$ cat config.mk
export PLATFORM = asap7
export DESIGN_NAME = dmem_arbiter
export DESIGN_NICKNAME = d
export VERILOG_FILES = /design/src/rtl/dmem_arb_pkg.sv /design/src/rtl/dmem_arb_starve_ctr.sv /design/src/rtl/dmem_arbiter.sv
export SDC_FILE = /design/constraint.sdc
export NUM_CORES = 1
export LEC_CHECK = 0
export CAP_MARGIN = 25
export CORE_AREA = 1 1 9.5 9.7
export CORNER = BC
export DETAILED_ROUTE_END_ITERATION = 8
export DIE_AREA = 0 0 10.5 10.7
export DONT_BUFFER_PORTS = 1
export HOLD_SLACK_MARGIN = 10.0
export REMOVE_ABC_BUFFERS = 1
export SLEW_MARGIN = 40
export SYNTH_ARGS = -nofsm -noshare
export SYNTH_HDL_FRONTEND = slang
export SYNTH_HIERARCHICAL = 1
export SYNTH_MINIMUM_KEEP_SIZE = 0
export SYNTH_SLANG_ARGS = --single-unit
$ cat constraint.sdc
# times in ps, capacitances in fF
create_clock -name clk -period 450 [get_ports clk]
set_input_delay 90 -clock clk [delete_from_list [all_inputs] [get_ports clk]]
set_output_delay 90 -clock clk [all_outputs]
set_load 10 [all_outputs]
$ cat src/rtl/dmem_arb_pkg.sv
// Shared types and constants for the Data_Memory port arbiter.
// Optional statistics outputs are enabled with DMEM_ARB_STATS_EN.
package dmem_arb_pkg;

    typedef enum logic [1:0] {
        IDLE    = 2'd0,
        CPU_ACC = 2'd1,
        DBG_ACC = 2'd2
    } arb_state_t;

    localparam logic [1:0] WCMD_BYTE = 2'b00;
    localparam logic [1:0] WCMD_HALF = 2'b01;
    localparam logic [1:0] WCMD_WORD = 2'b10;

    localparam int STARVE_LIMIT_DEFAULT = 8;

endpackage

$ cat src/rtl/dmem_arb_starve_ctr.sv
// Saturating 8-bit count of cycles the debug requester has been kept waiting.
// Clear dominates increment; limit_hit flags that debug must win the next grant.
module dmem_arb_starve_ctr
    import dmem_arb_pkg::*;
#(
    parameter int STARVE_LIMIT = STARVE_LIMIT_DEFAULT
) (
    input  logic clk,
    input  logic resetn,
    input  logic inc,
    input  logic clr,
    output logic limit_hit
);

    localparam logic [7:0] LIMIT_8 = 8'(STARVE_LIMIT);

    logic [7:0] cnt;

    always_ff @(posedge clk or negedge resetn) begin
        if (!resetn) begin
            cnt <= 8'd0;
        end else if (clr) begin
            cnt <= 8'd0;
        end else if (inc && (cnt != 8'hFF)) begin
            cnt <= cnt + 8'd1;
        end
    end

    assign limit_hit = (cnt >= LIMIT_8);

endmodule

$ cat src/rtl/dmem_arbiter.sv
// Two-requester arbiter for the single Data_Memory port: CPU has priority,
// debug is protected from starvation. DMEM_ARB_STATS_EN adds stat_* counters.
module dmem_arbiter
    import dmem_arb_pkg::*;
#(
    parameter int ADDR_W       = 32,
    parameter int DATA_W       = 32,
    parameter int STARVE_LIMIT = STARVE_LIMIT_DEFAULT
) (
    input  logic              clk,
    input  logic              resetn,
    input  logic              cpu_req,
    input  logic              cpu_we,
    input  logic [ADDR_W-1:0] cpu_addr,
    input  logic [DATA_W-1:0] cpu_wdata,
    input  logic [1:0]        cpu_wcmd,
    output logic              cpu_ack,
    output logic [DATA_W-1:0] cpu_rdata,
    output logic              cpu_stall,
    input  logic              dbg_req,
    input  logic              dbg_we,
    input  logic [ADDR_W-1:0] dbg_addr,
    input  logic [DATA_W-1:0] dbg_wdata,
    output logic              dbg_ack,
    output logic [DATA_W-1:0] dbg_rdata,
    output logic [ADDR_W-1:0] mem_addr,
    output logic              mem_we,
    output logic [DATA_W-1:0] mem_wdata,
    output logic [1:0]        mem_wcmd,
    input  logic [DATA_W-1:0] mem_rdata
`ifdef DMEM_ARB_STATS_EN
    ,
    output logic [31:0]       stat_cpu_stall_cycles,
    output logic [15:0]       stat_dbg_grants
`endif
);

    arb_state_t state;
    arb_state_t next_state;
    logic       eff_cpu;
    logic       eff_dbg;
    logic       starve_hit;

    // A requester sitting in its access cycle is done; it must not re-win now.
    assign eff_cpu = cpu_req & (state != CPU_ACC);
    assign eff_dbg = dbg_req & (state != DBG_ACC);

    dmem_arb_starve_ctr #(
        .STARVE_LIMIT(STARVE_LIMIT)
    ) u_starve_ctr (
        .clk       (clk),
        .resetn    (resetn),
        .inc       (dbg_req & (state != DBG_ACC)),
        .clr       (~dbg_req | (next_state == DBG_ACC)),
        .limit_hit (starve_hit)
    );

    always_ff @(posedge clk or negedge resetn) begin
        if (!resetn) begin
            state <= IDLE;
        end else begin
            state <= next_state;
        end
    end

    always_comb begin
        next_state = IDLE;
        mem_addr   = '0;
        mem_we     = 1'b0;
        mem_wdata  = '0;
        mem_wcmd   = 2'b00;
        cpu_ack    = 1'b0;
        cpu_rdata  = '0;
        dbg_ack    = 1'b0;
        dbg_rdata  = '0;

        if (starve_hit && eff_dbg) begin
            next_state = DBG_ACC;
        end else if (eff_cpu) begin
            next_state = CPU_ACC;
        end else if (eff_dbg) begin
            next_state = DBG_ACC;
        end

        case (state)
            CPU_ACC: begin
                mem_addr  = cpu_addr;
                mem_we    = cpu_we;
                mem_wdata = cpu_wdata;
                mem_wcmd  = cpu_wcmd;
                cpu_ack   = 1'b1;
                cpu_rdata = mem_rdata;
            end
            DBG_ACC: begin
                mem_addr  = dbg_addr;
                mem_we    = dbg_we;
                mem_wdata = dbg_wdata;
                mem_wcmd  = WCMD_WORD;
                dbg_ack   = 1'b1;
                dbg_rdata = mem_rdata;
            end
            default: ;
        endcase
    end

    // Gated by resetn so every output is low while reset is held.
    assign cpu_stall = resetn & cpu_req & ~cpu_ack;

`ifdef DMEM_ARB_STATS_EN
    always_ff @(posedge clk or negedge resetn) begin
        if (!resetn) begin
            stat_cpu_stall_cycles <= 32'd0;
            stat_dbg_grants       <= 16'd0;
        end else begin
            if (cpu_stall) begin
                stat_cpu_stall_cycles <= stat_cpu_stall_cycles + 32'd1;
            end
            if (state == DBG_ACC) begin
                stat_dbg_grants <= stat_dbg_grants + 16'd1;
            end
        end
    end
`endif

endmodule

==> summary.md, run 1 <==
| Metric | Value |
|---|---|
| Register area share after synthesis | `0.140` |
| WP buf/inv | `1` |
| DR pass1 iterations | `3` |
| Final Net Count | `between 300 and 400` |
| Post-synth top area share | `0.214` |
| Post-Synthesis Cells | `219` |
| Num CTS Buffers | `3` |
| DR WL/cell | `approximately 4.4 um` |
| H-tree Lvls | `1` |
| CTS tree | `built` |
| Worst-margin pin slew | `about 140 ps` |
| Die Ht | `roughly 11 um` |
| Pins Over Slew Limit | `0` |
| I/O pins | `approximately 300` |
| CORE AREA | `70.5 um2` |
| Max Fclk | `2930 MHz` |
| DRC Markers | `0` |
| Max incr delay on CP | `approximately 61 ps` |
| # Max-Cap Violations | `0` |
| Pin count of the biggest net entering global routing | `between 60 and 70` |
| Placed cell area | `about 26 um2` |
| Total grt overflow | `0` |
| NetSw | `0.177 mW` |
| Slowest cell on crit path | `AO22x1` |
| P_leak | `roughly 13 nW` |
| Synthesized cell area | `around 27 um2` |
| Worst-path cell chain | `BUFx3, AND2x4, AO22x1` |
| CP Capture Type | `output pin` |
| Sink Count | `10` |
| Post-CTS sizing | `0` |
| Clock root cell | `BUFx2` |
| Hold Violations, Final | `0` |
| Synth warn | `33` |
| Iteration-0 DRC Markers | `70` |
| FF+latch count, synth | `10` |
| Synth Flop Type | `DFFASRHQNx1` |
| Rows | `31` |
| Post-CTS Setup Inserts | `0` |
| Post-route ant nets | `0` |
| Most instantiated library cell after synthesis | `AND3x1` |
| Overall Global Routing Usage | `0.113` |
| Setup_tns | `0 ps` |
| Routability-driven placement congestion ratio | `0.573` |
| Share of layout cells above drive strength 1 | `0.304` |
| Clock latency on the worst-skew pair | `29 ps` |
| Synth cell types | `34` |
| Final min period | `about 340 ps` |
| Final setup margin | `roughly 110 ps` |
| Clk pin slew, worst setup/hold paths | `about 14 ps` |
| Tcrit/Tclk final | `0.758` |
| Status | `complete, no violations` |
| DPL Wire Length | `approximately 1.0 mm` |
| Seq pwr share | `0.092` |
| Die width | `roughly 11 um` |
| Comb pwr share | `0.825` |
| PwrDens | `between 9000 and 10000 nW/um2` |
| WP data arrival | `~250 ps` |
| Worst clock skew | `between 1.5 and 2 ps` |
| Relative slew slack | `0.571` |
| DIE AREA | `112 um2` |
| Area Overhead vs Synth | `-3.18%` |
| Power Internal | `about 0.064 mW` |
| Number of global-route vias before repair | `between 2000 and 2500` |
| Syn avg cell area | `approximately 0.12 um2` |
| CP Launch Type | `flip-flop` |
| Asr flop ratio synth | `1.00` |
| Area of the multi-input gates | `approximately 19 um2` |
| Worst hold-check path type | `in -> async` |
| Sw Ratio | `0.735` |
| First-pass GRT wire length | `~1.5 mm` |
| # setup viols final | `0` |
| Routed wire length | `1.16 mm` |
| Crit path max fanout | `67` |
| Top delay family on crit path | `compound AO/OA/AOI/OAI gates` |
| Clock share of power | `0.083` |
| Area contributors post-synth | `AND3x1 21%, AO22x2 20%, DFFASRHQNx1 14%` |
| Fill count | `about 320` |
| RSZ-0062 raised after global routing | `no` |
| DR vias | `approximately 2600` |
| Storage element area | `between 3 and 4 um2` |
| Port Buffers | `0` |
| Initial core utilization | `0.383` |
| Most frequent cells after synthesis | `66 x AND3x1, 38 x AO22x2, 27 x AO22x1, 18 x BUFx2, 10 x DFFASRHQNx1` |
| Final Instance Area | `between 20 and 30 um2` |
| CP Class | `reg -> out` |
| Yosys top cell by area | `AND3x1` |
| Number of vias per cell | `just under 10` |
| Worst vdd ir | `~0.0018 V` |
| Place WS | `around 150 ps` |
| Clock Tree Buf Depth | `2` |
| Cts hold-fix bufs | `0` |
| Diode count | `0` |
| Required time worst endpoint | `360 ps` |
placed cells by master, fill, tap and decap left out:
| master | count |
|---|---|
| AOI21x1 | 1 |
| OR3x1 | 4 |
| NAND2x1 | 3 |
| TIEHIx1 | 10 |
| OA21x2 | 3 |
| MAJx2 | 1 |
| INVx2 | 1 |
| INVx1 | 8 |
| BUFx3 | 2 |
| XNOR2x1 | 1 |
| OR2x2 | 1 |
| AND2x4 | 2 |
| BUFx2 | 3 |
| AO21x2 | 1 |
| AND2x2 | 2 |
| NOR3x1 | 1 |
| INVx4 | 1 |
| AO22x1 | 27 |
| AND5x1 | 1 |
| OA211x2 | 4 |
| OR4x1 | 1 |
| AOI211x1 | 3 |
| NOR2x1 | 3 |
| AND3x1 | 66 |
| AND4x2 | 1 |
| OA31x2 | 1 |
| OR5x1 | 1 |
| OAI21x1 | 1 |
| AO21x1 | 1 |
| AO22x2 | 38 |
| INVx5 | 1 |
| DFFASRHQNx1 | 10 |
power groups by stage:
| stage | logic [mW] | registers [mW] | clock network, mW |
|---|---|---|---|
| final | 0.199 | 0.0222 | 0.0199 |
| after global routing | 0.202 | 0.0222 | 0.0217 |
| after CTS | 0.199 | 0.0222 | 0.0202 |
| after detailed placement | 0.199 | 0.0227 | 0 |
| after global placement | 0.198 | 0.0227 | 0 |
| after floorplan | 0.184 | 0.0278 | 0 |
cell families after synthesis:
logic type | Yosys count | synth area share
flops | 10 | 0.140
fa+ha+maj | 1 | 0.00485
buf+inv | 39 | 0.148
xor+xnor | 1 | 0.00647
simple gates | 86 | 0.289
other cells | 2 | 0.00324
compound gates | 80 | 0.408
worst paths after layout:
path,end,slack (ps),from,depth (start not counted)
max in group asynchronous,u_starve_ctr/cnt[2]$_DFFE_PN0P_,397,resetn,0
min in group clk,u_starve_ctr/cnt[7]$_DFFE_PN0P_,46,u_starve_ctr/cnt[7]$_DFFE_PN0P_,1
min,u_starve_ctr/cnt[5]$_DFFE_PN0P_,41,resetn,0
max reg2reg,u_starve_ctr/cnt[3]$_DFFE_PN0P_,181,state[0]$_DFF_PN0_,6
max,mem_wdata[6],109,state[1]$_DFF_PN0_,3
min reg2reg,u_starve_ctr/cnt[7]$_DFFE_PN0P_,46,u_starve_ctr/cnt[7]$_DFFE_PN0P_,1
flip-flops by register name (all words and copies together) (netlist names):
signal	count
state	2
u_starve_ctr/cnt	8
worst reg2reg max path, delay by kind of cell (launching register included):
family          cells  stage delay, ps
compound gates      1              19
buf+inv             1              41
flops               1              52
simple gates        4             143
per-stage QoR:
| stage | std cells | power, mW | util | hold WS (ps) |
|---|---|---|---|---|
| 6_report | 266 | 0.241 | 0.371 | 41.1 |
| 5_1_grt | 266 | 0.246 | 0.371 | 39.0 |
| 4_1_cts | 266 | 0.241 | 0.371 | 40.7 |
| 3_5_place_dp | 263 | 0.222 | 0.368 | 45.6 |
| 3_3_place_gp | 263 | 0.221 | 0.368 | 45.2 |
| 2_1_floorplan | 199 | 0.212 | - | 42.3 |
cell type report:
| cell class | count | area share |
|---|---|---|
| flip-flops and latches | 10 | 0.145 |
| repair buffers | 2 | 0.00669 |
| tie cells | 10 | 0.0167 |
| clock buffers | 3 | 0.00836 |
| multi-input cells | 168 | 0.731 |
| well taps | 62 | 0.0691 |
| inverters | 11 | 0.0228 |
layer usage:
layer  track usage  routed length [um]  vias up  share of wire
M1               -                   -      809              -
M2           0.163                 244     1162           0.21
M3           0.179                 426      385           0.37
M4           0.142                 307      201           0.26
M5          0.0891                 183        0           0.16
M6               0                   0        0              0
M7               0                   0        -              0
No activity file was read; power rests on OpenSTA's default activity.
==> inputs of run 2 (changes only) <==
--- a/config.mk
+++ b/config.mk
@@ -5,11 +5,12 @@
 export SDC_FILE = /design/constraint.sdc
 export NUM_CORES = 1
 export LEC_CHECK = 0
+export ABC_AREA = 1
 export CAP_MARGIN = 25
-export CORE_AREA = 1 1 9.5 9.7
+export CORE_AREA = 1 1 9.4 9.6
 export CORNER = BC
 export DETAILED_ROUTE_END_ITERATION = 8
-export DIE_AREA = 0 0 10.5 10.7
+export DIE_AREA = 0 0 10.4 10.6
 export DONT_BUFFER_PORTS = 1
 export HOLD_SLACK_MARGIN = 10.0
 export REMOVE_ABC_BUFFERS = 1
==> constraint.sdc (replaced) <==
# times in ps, capacitances in fF
create_clock -name clk -period 285 [get_ports clk]
set_input_delay 57 -clock clk [delete_from_list [all_inputs] [get_ports clk]]
set_output_delay 57 -clock clk [all_outputs]
set_load 10 [all_outputs]
==> run 2 against run 1 <==
  * Sequential power rose by 93%
  * Critical path type unchanged
  * Sequential cell count did not move
  * Critical endpoint is now mem_wdata[5]
  * Largest power group unchanged
  * Final cell count rose by 48%
  * Clock power rose by 150%
==> summary.md, run 2 <==
| Metric | Value |
|---|---|
| Register area share after synthesis | `0.136` |
| Routed wl M3 | `roughly 500 um` |
| Final setup margin | `4.93 ps` |
| Pin count of the biggest net entering global routing | `68` |
| WHS | `25.0 ps` |
| WP buf/inv | `3` |
| RSZ-0062 raised after global routing | `yes` |
| Final min period | `between 200 and 300 ps` |
| Top delay family on crit path | `buffers and inverters` |
| Worst vdd ir | `0.00348 V` |
| First-pass GRT wire length | `roughly 1.8 mm` |
| Post-synth top area share | `0.213` |
| Die width | `around 10 um` |
| Worst clock skew | `around 1.6 ps` |
| CORE AREA | `70.1 um2` |
| DIE AREA | `around 110 um2` |
| Port Buffers | `0` |
| Fill count | `350` |
| DR WL/cell | `~3.3 um` |
| Rows | `31` |
| Most frequent cells after synthesis | `68 x AND3x1, 35 x AO22x1, 30 x AO22x2, 17 x BUFx2, 11 x INVx1` |
| Sw Ratio | `0.623` |
| Biggest regs | `u_starve_ctr/cnt (8), state (2)` |
| Synth Flop Type | `DFFASRHQNx1` |
| Synthesized cell area | `~28 um2` |
| Post-route ant nets | `0` |
| Crit path max fanout | `67` |
| PwrDens | `between 15000 and 20000 nW/um2` |
| Num CTS Buffers | `3` |
| Die Ht | `approximately 11 um` |
| Synth cell types | `24` |
| Seq pwr share | `0.063` |
| Clock share of power | `0.072` |
| Share of layout cells above drive strength 1 | `0.482` |
| Pwr Total | `approximately 0.68 mW` |
| P_leak | `roughly 28 nW` |
| H-tree Lvls | `1` |
| CP Capture Type | `output pin` |
| Most common cell after layout, fill and taps aside | `BUFx6f` |
| Max Fclk | `between 3000 and 4000 MHz` |
| Asr flop ratio synth | `1.00` |
| Syn avg cell area | `about 0.12 um2` |
| Routed wire length | `around 1.3 mm` |
| # setup viols final | `0` |
| Routability-driven placement congestion ratio | `roughly 0.57` |
| Yosys top cell by area | `AND3x1` |
| Hold_sp | `cpu_req` |
| Number of global-route vias before repair | `between 2000 and 3000` |
| CTS tree | `built` |
| Comb pwr share | `0.864` |
| Clock Tree Buf Depth | `2` |
| Initial core utilization | `0.399` |
| WP data arrival | `~220 ps` |
| DR pass1 iterations | `3` |
| Max incr delay on CP | `about 60 ps` |
| Tcrit/Tclk final | `0.983` |
| I/O pins | `roughly 300` |
| Required time worst endpoint | `around 230 ps` |
| Place WS | `just under 40 ps` |
| Final Net Count | `501` |
| Worst-path cell chain | `BUFx4f, NOR2x2, BUFx6f, AO22x1, BUFx6f` |
| Most frequent cells in the layout | `71 x BUFx6f, 68 x AND3x1, 39 x BUFx3, 33 x AO22x1, 32 x AO22x2` |
| Hold Violations, Final | `0` |
| Worst-margin pin slew | `76.5 ps` |
| Pins Over Slew Limit | `0` |
| CP Launch Point | `state[1]$_DFF_PN0_` |
| FF+latch count, synth | `10` |
| Clk pin slew, worst setup/hold paths | `about 15 ps` |
| Relative slew slack | `0.761` |
| WL M2 | `~320 um` |
| Clock root cell | `BUFx2` |
| Number of vias per cell | `between 7 and 8` |
| Largest Register | `u_starve_ctr/cnt` |
| Sink Count | `10` |
| Area Overhead vs Synth | `48.6%` |
| Worst path most repeated cell | `BUFx6f` |
| Total grt overflow | `0` |
| Status | `complete, no violations` |
| M4 wire len | `300 um` |
| # Max-Cap Violations | `0` |
| Area contributors post-synth | `AND3x1 21%, AO22x1 16%, AO22x2 16%` |
| Clock latency on the worst-skew pair | `~30 ps` |
| Slowest cell on crit path | `DFFASRHQNx1` |
| Synth warn | `33` |
| Iteration-0 DRC Markers | `between 50 and 60` |
| Diode count | `0` |
| Worst hold-check path type | `in -> reg` |
| NetSw | `about 0.42 mW` |
| DRC Markers | `0` |
| CP Launch Type | `flip-flop` |
| Most instantiated library cell after synthesis | `AND3x1` |
| Overall Global Routing Usage | `0.133` |
| Power Internal | `about 0.26 mW` |
| Largest register FFs | `8` |
| DR vias | `roughly 3000` |
| Post-Synthesis Cells | `238` |
| DPL Wire Length | `1.14 mm` |
| CP Class | `reg -> out` |
| Origin of the critical flop-to-flop path | `state[0]$_DFF_PN0_` |
## run 2: what timing repair did
item / in CTS / in global routing
hold buffers: 1 / 0
endpoints found under the setup margin: 0 / 32
setup buffers: 0 / 1
endpoints found under the hold margin: 10 / 0
resized for setup: 0 / 3
## run 2: area by class of cell
class,count,area [um2],area share
Multi-Input combinational cell,182,20.4,0.491
Timing Repair Buffer,112,14.0,0.336
Sequential cell,10,3.79,0.0913
Tap cell,62,1.81,0.0435
Inverter,14,0.773,0.0186
Tie cell,10,0.437,0.0105
Clock buffer,4,0.394,0.00948
## run 2: path summary, 6_finish.rpt
path | end | slack [ps] | cells past startpoint
worst max register to register | u_starve_ctr/cnt[2]$_DFFE_PN0P_ | 42 | 8
worst min-delay path | state[0]$_DFF_PN0_ | 25 | 2
min in group asynchronous | u_starve_ctr/cnt[4]$_DFFE_PN0P_ | 26 | 1
worst max-delay path | mem_wdata[5] | 5 | 5
max in group asynchronous | state[0]$_DFF_PN0_ | 248 | 1
worst min register to register | u_starve_ctr/cnt[7]$_DFFE_PN0P_ | 48 | 1
## run 2: cells by family after synthesis
group / count (synthesis) / synth area share
simple gates: 99 / 0.334
compound gates: 83 / 0.393
buf+inv: 44 / 0.134
flops: 10 / 0.136
other cells: 2 / 0.00313
## run 2: worst reg2reg max path, stage by stage, from the launching register on
cell	delay [ps]
DFFASRHQNx1	58
BUFx3	38
OAI21x1	27
OAI21x1	13
NAND2x1	28
INVx2	27
NAND2x2	21
NAND2x1	9
NAND2x1	9
## run 2: through the flow
step                cells  TNS [ps]  utilization  area (um2)
floorplan             216     -4251            -        25.3
global placement      388         0        0.584        40.9
detailed placement    388         0        0.584        40.9
CTS                   393         0        0.591        41.4
global route          394     -1.93        0.593        41.5
finish                394         0        0.593        41.5
## run 2: power by group through the flow
stage               Clock, mW  Combinational, mW  Sequential [mW]
finish                 0.0492              0.587           0.0429
global route           0.0517              0.599           0.0431
CTS                    0.0491              0.587           0.0433
detailed placement          0              0.585           0.0442
global placement            0              0.583           0.0441
floorplan                   0              0.408           0.0552
## run 2: layer usage
| metal | up-vias | share of wire | GRT usage |
|---|---|---|---|
| M7 | - | 0 | 0 |
| M6 | 0 | 0 | 0 |
| M5 | 0 | 0.14 | 0.0870 |
| M4 | 197 | 0.23 | 0.149 |
| M3 | 384 | 0.38 | 0.219 |
| M2 | 1404 | 0.25 | 0.213 |
| M1 | 1070 | - | - |
==> inputs of run 3 (changes only) <==
--- a/config.mk
+++ b/config.mk
@@ -6,14 +6,16 @@
 export NUM_CORES = 1
 export LEC_CHECK = 0
 export ABC_AREA = 1
+export BUFFER_PORTS_ARGS = -buffer_cell BUFx4_ASAP7_75t_R
 export CAP_MARGIN = 25
-export CORE_AREA = 1 1 9.4 9.6
+export CORE_MARGIN = 1
+export CORE_UTILIZATION = 31
 export CORNER = BC
 export DETAILED_ROUTE_END_ITERATION = 8
-export DIE_AREA = 0 0 10.4 10.6
-export DONT_BUFFER_PORTS = 1
 export HOLD_SLACK_MARGIN = 10.0
+export PLACE_DENSITY = 0.81
 export REMOVE_ABC_BUFFERS = 1
+export SETUP_SLACK_MARGIN = 40.0
 export SLEW_MARGIN = 40
 export SYNTH_ARGS = -nofsm -noshare
 export SYNTH_HDL_FRONTEND = slang
==> run 3 against run 2 <==
  * Register-to-register slack lost 2 ps
  * Count of clock-buffer cells in the layout is 1 lower
  * Sequential share of layout area is 3.5 points lower
  * Combinational power is 36% higher
  * Critical path type unchanged
  * Critical endpoint is now cpu_stall
==> summary.md, run 3 (synthesis results as in run 2) <==
| Metric | Value |
|---|---|
| Status | `complete, no violations` |
| Clk pin slew, worst setup/hold paths | `~14 ps` |
| CORE AREA | `86.8 um2` |
| Iteration-0 DRC Markers | `86` |
| Die width | `around 11 um` |
| Pins Over Slew Limit | `0` |
| Most frequent cells in the layout | `238 x BUFx4, 68 x AND3x1, 67 x BUFx6f, 63 x AO22x2` |
| First-pass GRT wire length | `2.38 mm` |
| DR vias | `4335` |
| Worst clock skew | `1.55 ps` |
| Worst path most repeated cell | `BUFx6f` |
| I/O pins | `roughly 300` |
| CP Capture Type | `output pin` |
| Diode count | `0` |
| DIE AREA | `132 um2` |
| Overall Global Routing Usage | `0.147` |
| Final min period | `253 ps` |
| R2R Setup Slk | `just over 40 ps` |
| DPL Wire Length | `between 1 and 1.5 mm` |
| Worst-path cell chain | `BUFx6f, BUFx6f, BUFx4f, BUFx12f, OA211x2, BUFx6f` |
| Max Used Layer | `M5` |
| CP Class | `reg -> out` |
| Required time worst endpoint | `228 ps` |
| Worst vdd ir | `slightly below 0.004 V` |
| R2R cell count | `11` |
| Routed wl M3 | `between 800 and 900 um` |
| Total grt overflow | `0` |
| Worst hold-check path type | `in -> async` |
| M4 wire len | `296 um` |
| Final Net Count | `~730` |
| DRC Markers | `0` |
| Max Fclk | `between 3000 and 4000 MHz` |
| Most common cell after layout, fill and taps aside | `BUFx4` |
| Area Overhead vs Synth | `139%` |
| Biggest regs | `u_starve_ctr/cnt (8), state (2)` |
| Relative slew slack | `0.804` |
| Number of vias per cell | `between 6 and 7` |
| Worst-margin pin slew | `62.8 ps` |
| Storage element area | `roughly 3.8 um2` |
| Crit path max fanout | `32` |
| Fill count | `between 400 and 500` |
| Tcrit/Tclk final | `0.887` |
| Max incr delay on CP | `42 ps` |
| CTS tree | `built` |
| Num CTS Buffers | `3` |
| Share of layout cells above drive strength 1 | `0.746` |
| Die Ht | `roughly 11 um` |
| Top delay family on crit path | `buffers and inverters` |
| Port Buffers | `between 300 and 400` |
| Area of the multi-input gates | `roughly 21 um2` |
| DR pass1 iterations | `4` |
| Post-route ant nets | `0` |
| DR WL/cell | `2.98 um` |
| P_leak | `47.5 nW` |
| Worst reg2reg endpoint | `u_starve_ctr/cnt[2]$_DFFE_PN0P_` |
| Largest Register | `u_starve_ctr/cnt` |
| Sink Count | `10` |
| DP Cell Count | `about 590` |
| Routed wire length | `roughly 1.9 mm` |
| # setup viols final | `0` |
| Origin of the critical flop-to-flop path | `state[0]$_DFF_PN0_` |
| WP data arrival | `roughly 200 ps` |
| Rows | `34` |
| Hold Violations, Final | `0` |
| RSZ-0062 raised after global routing | `yes` |
| Setup_tns | `0 ps` |
| H-tree Lvls | `1` |
| PwrDens | `13000 nW/um2` |
| Largest register FFs | `8` |
| Clock latency on the worst-skew pair | `between 20 and 30 ps` |
| Routability-driven placement congestion ratio | `0.592` |
| Clock Tree Buf Depth | `2` |
| WP buf/inv | `5` |
| Cts hold-fix bufs | `0` |
| CP Launch Type | `flip-flop` |
| # Max-Cap Violations | `0` |
| Final Instance Count excl. Fillers | `between 600 and 700` |
| Slowest cell on crit path | `DFFASRHQNx1` |
| Initial core utilization | `0.322` |
| Pin count of the biggest net entering global routing | `36` |
| Clock root cell | `BUFx2` |
| WL M2 | `521 um` |
| Number of global-route vias before repair | `between 3000 and 4000` |
-- run 3: changes by cell type in the layout (fill, tap and decap cells not counted), moves of 2 or more --
cell	before	now
AO22x1	33	2
AO22x2	32	63
BUFx12f	0	7
BUFx3	39	12
BUFx4	0	238
BUFx4f	1	12
BUFx6f	71	67
NOR2x1	10	12
-- run 3: worst reg2reg max path, stage delays in order (launching register included) --
cell and delay, ps:
DFFASRHQNx1 42, BUFx6f 19, BUFx6f 16, BUFx4f 16, BUFx12f 17, OAI21x1 30
OAI21x1 15, NAND2x2 21, INVx3 18, NAND2x2 18, NAND2x1 10, NAND2x1 9
-- run 3: layout make-up --
| class | instances | share of cell area |
|---|---|---|
| Sequential cell | 10 | 0.0568 |
| Timing Repair inverter | 1 | 0.00131 |
| Multi-Input combinational cell | 184 | 0.315 |
| Tap cell | 68 | 0.0297 |
| Inverter | 14 | 0.0129 |
| Tie cell | 10 | 0.00655 |
| Timing Repair Buffer | 336 | 0.574 |
| Clock buffer | 3 | 0.00328 |
-- run 3: worst max-delay path by stage --
| stage | endpoint | cells past startpoint | startpoint |
|---|---|---|---|
| floorplan | mem_addr[23] | 3 | state[0]$_DFF_PN0_ |
| global placement | mem_wdata[5] | 5 | state[0]$_DFF_PN0_ |
| detailed placement | u_starve_ctr/cnt[4]$_DFFE_PN0P_ | 8 | state[0]$_DFF_PN0_ |
| CTS | mem_wdata[1] | 6 | state[0]$_DFF_PN0_ |
| global route | cpu_stall | 6 | state[0]$_DFF_PN0_ |
| finish | cpu_stall | 6 | state[0]$_DFF_PN0_ |
-- run 3: metrics by stage --
stage	total power [mW]	hold WS [ps]	worst slack (ps)	util	area, um2
final	0.871	26.1	32.3	0.770	66.8
after global routing	0.885	26.2	31.4	0.770	66.8
after CTS	0.766	26.5	31.8	0.695	60.3
after detailed placement	0.716	47.1	27.3	0.678	58.9
after global placement	0.713	47.0	31.7	0.678	58.9
after floorplan	0.463	40.1	-67.7	-	25.3
-- run 3: repair_timing --
item                       in CTS  in global routing
setup buffers                   4                 12
gates cloned                    2                 12
resized for setup              20                181
setup endpoints to repair     101                 71
pin swaps                       1                 54
-- run 3: layer usage --
metal  GRT usage  up-vias
M4         0.116      207
M3         0.259      475
M2         0.257     2128
M5         0.102        0
M1             -     1525
M7             0        -
M6             0        0
-- run 3: report_power, final --
part	internal, mW	total (mW)	switching (mW)
sequential	0.0372	0.0408	0.00359
clock	0.0142	0.0318	0.0176
combinational	0.349	0.799	0.449
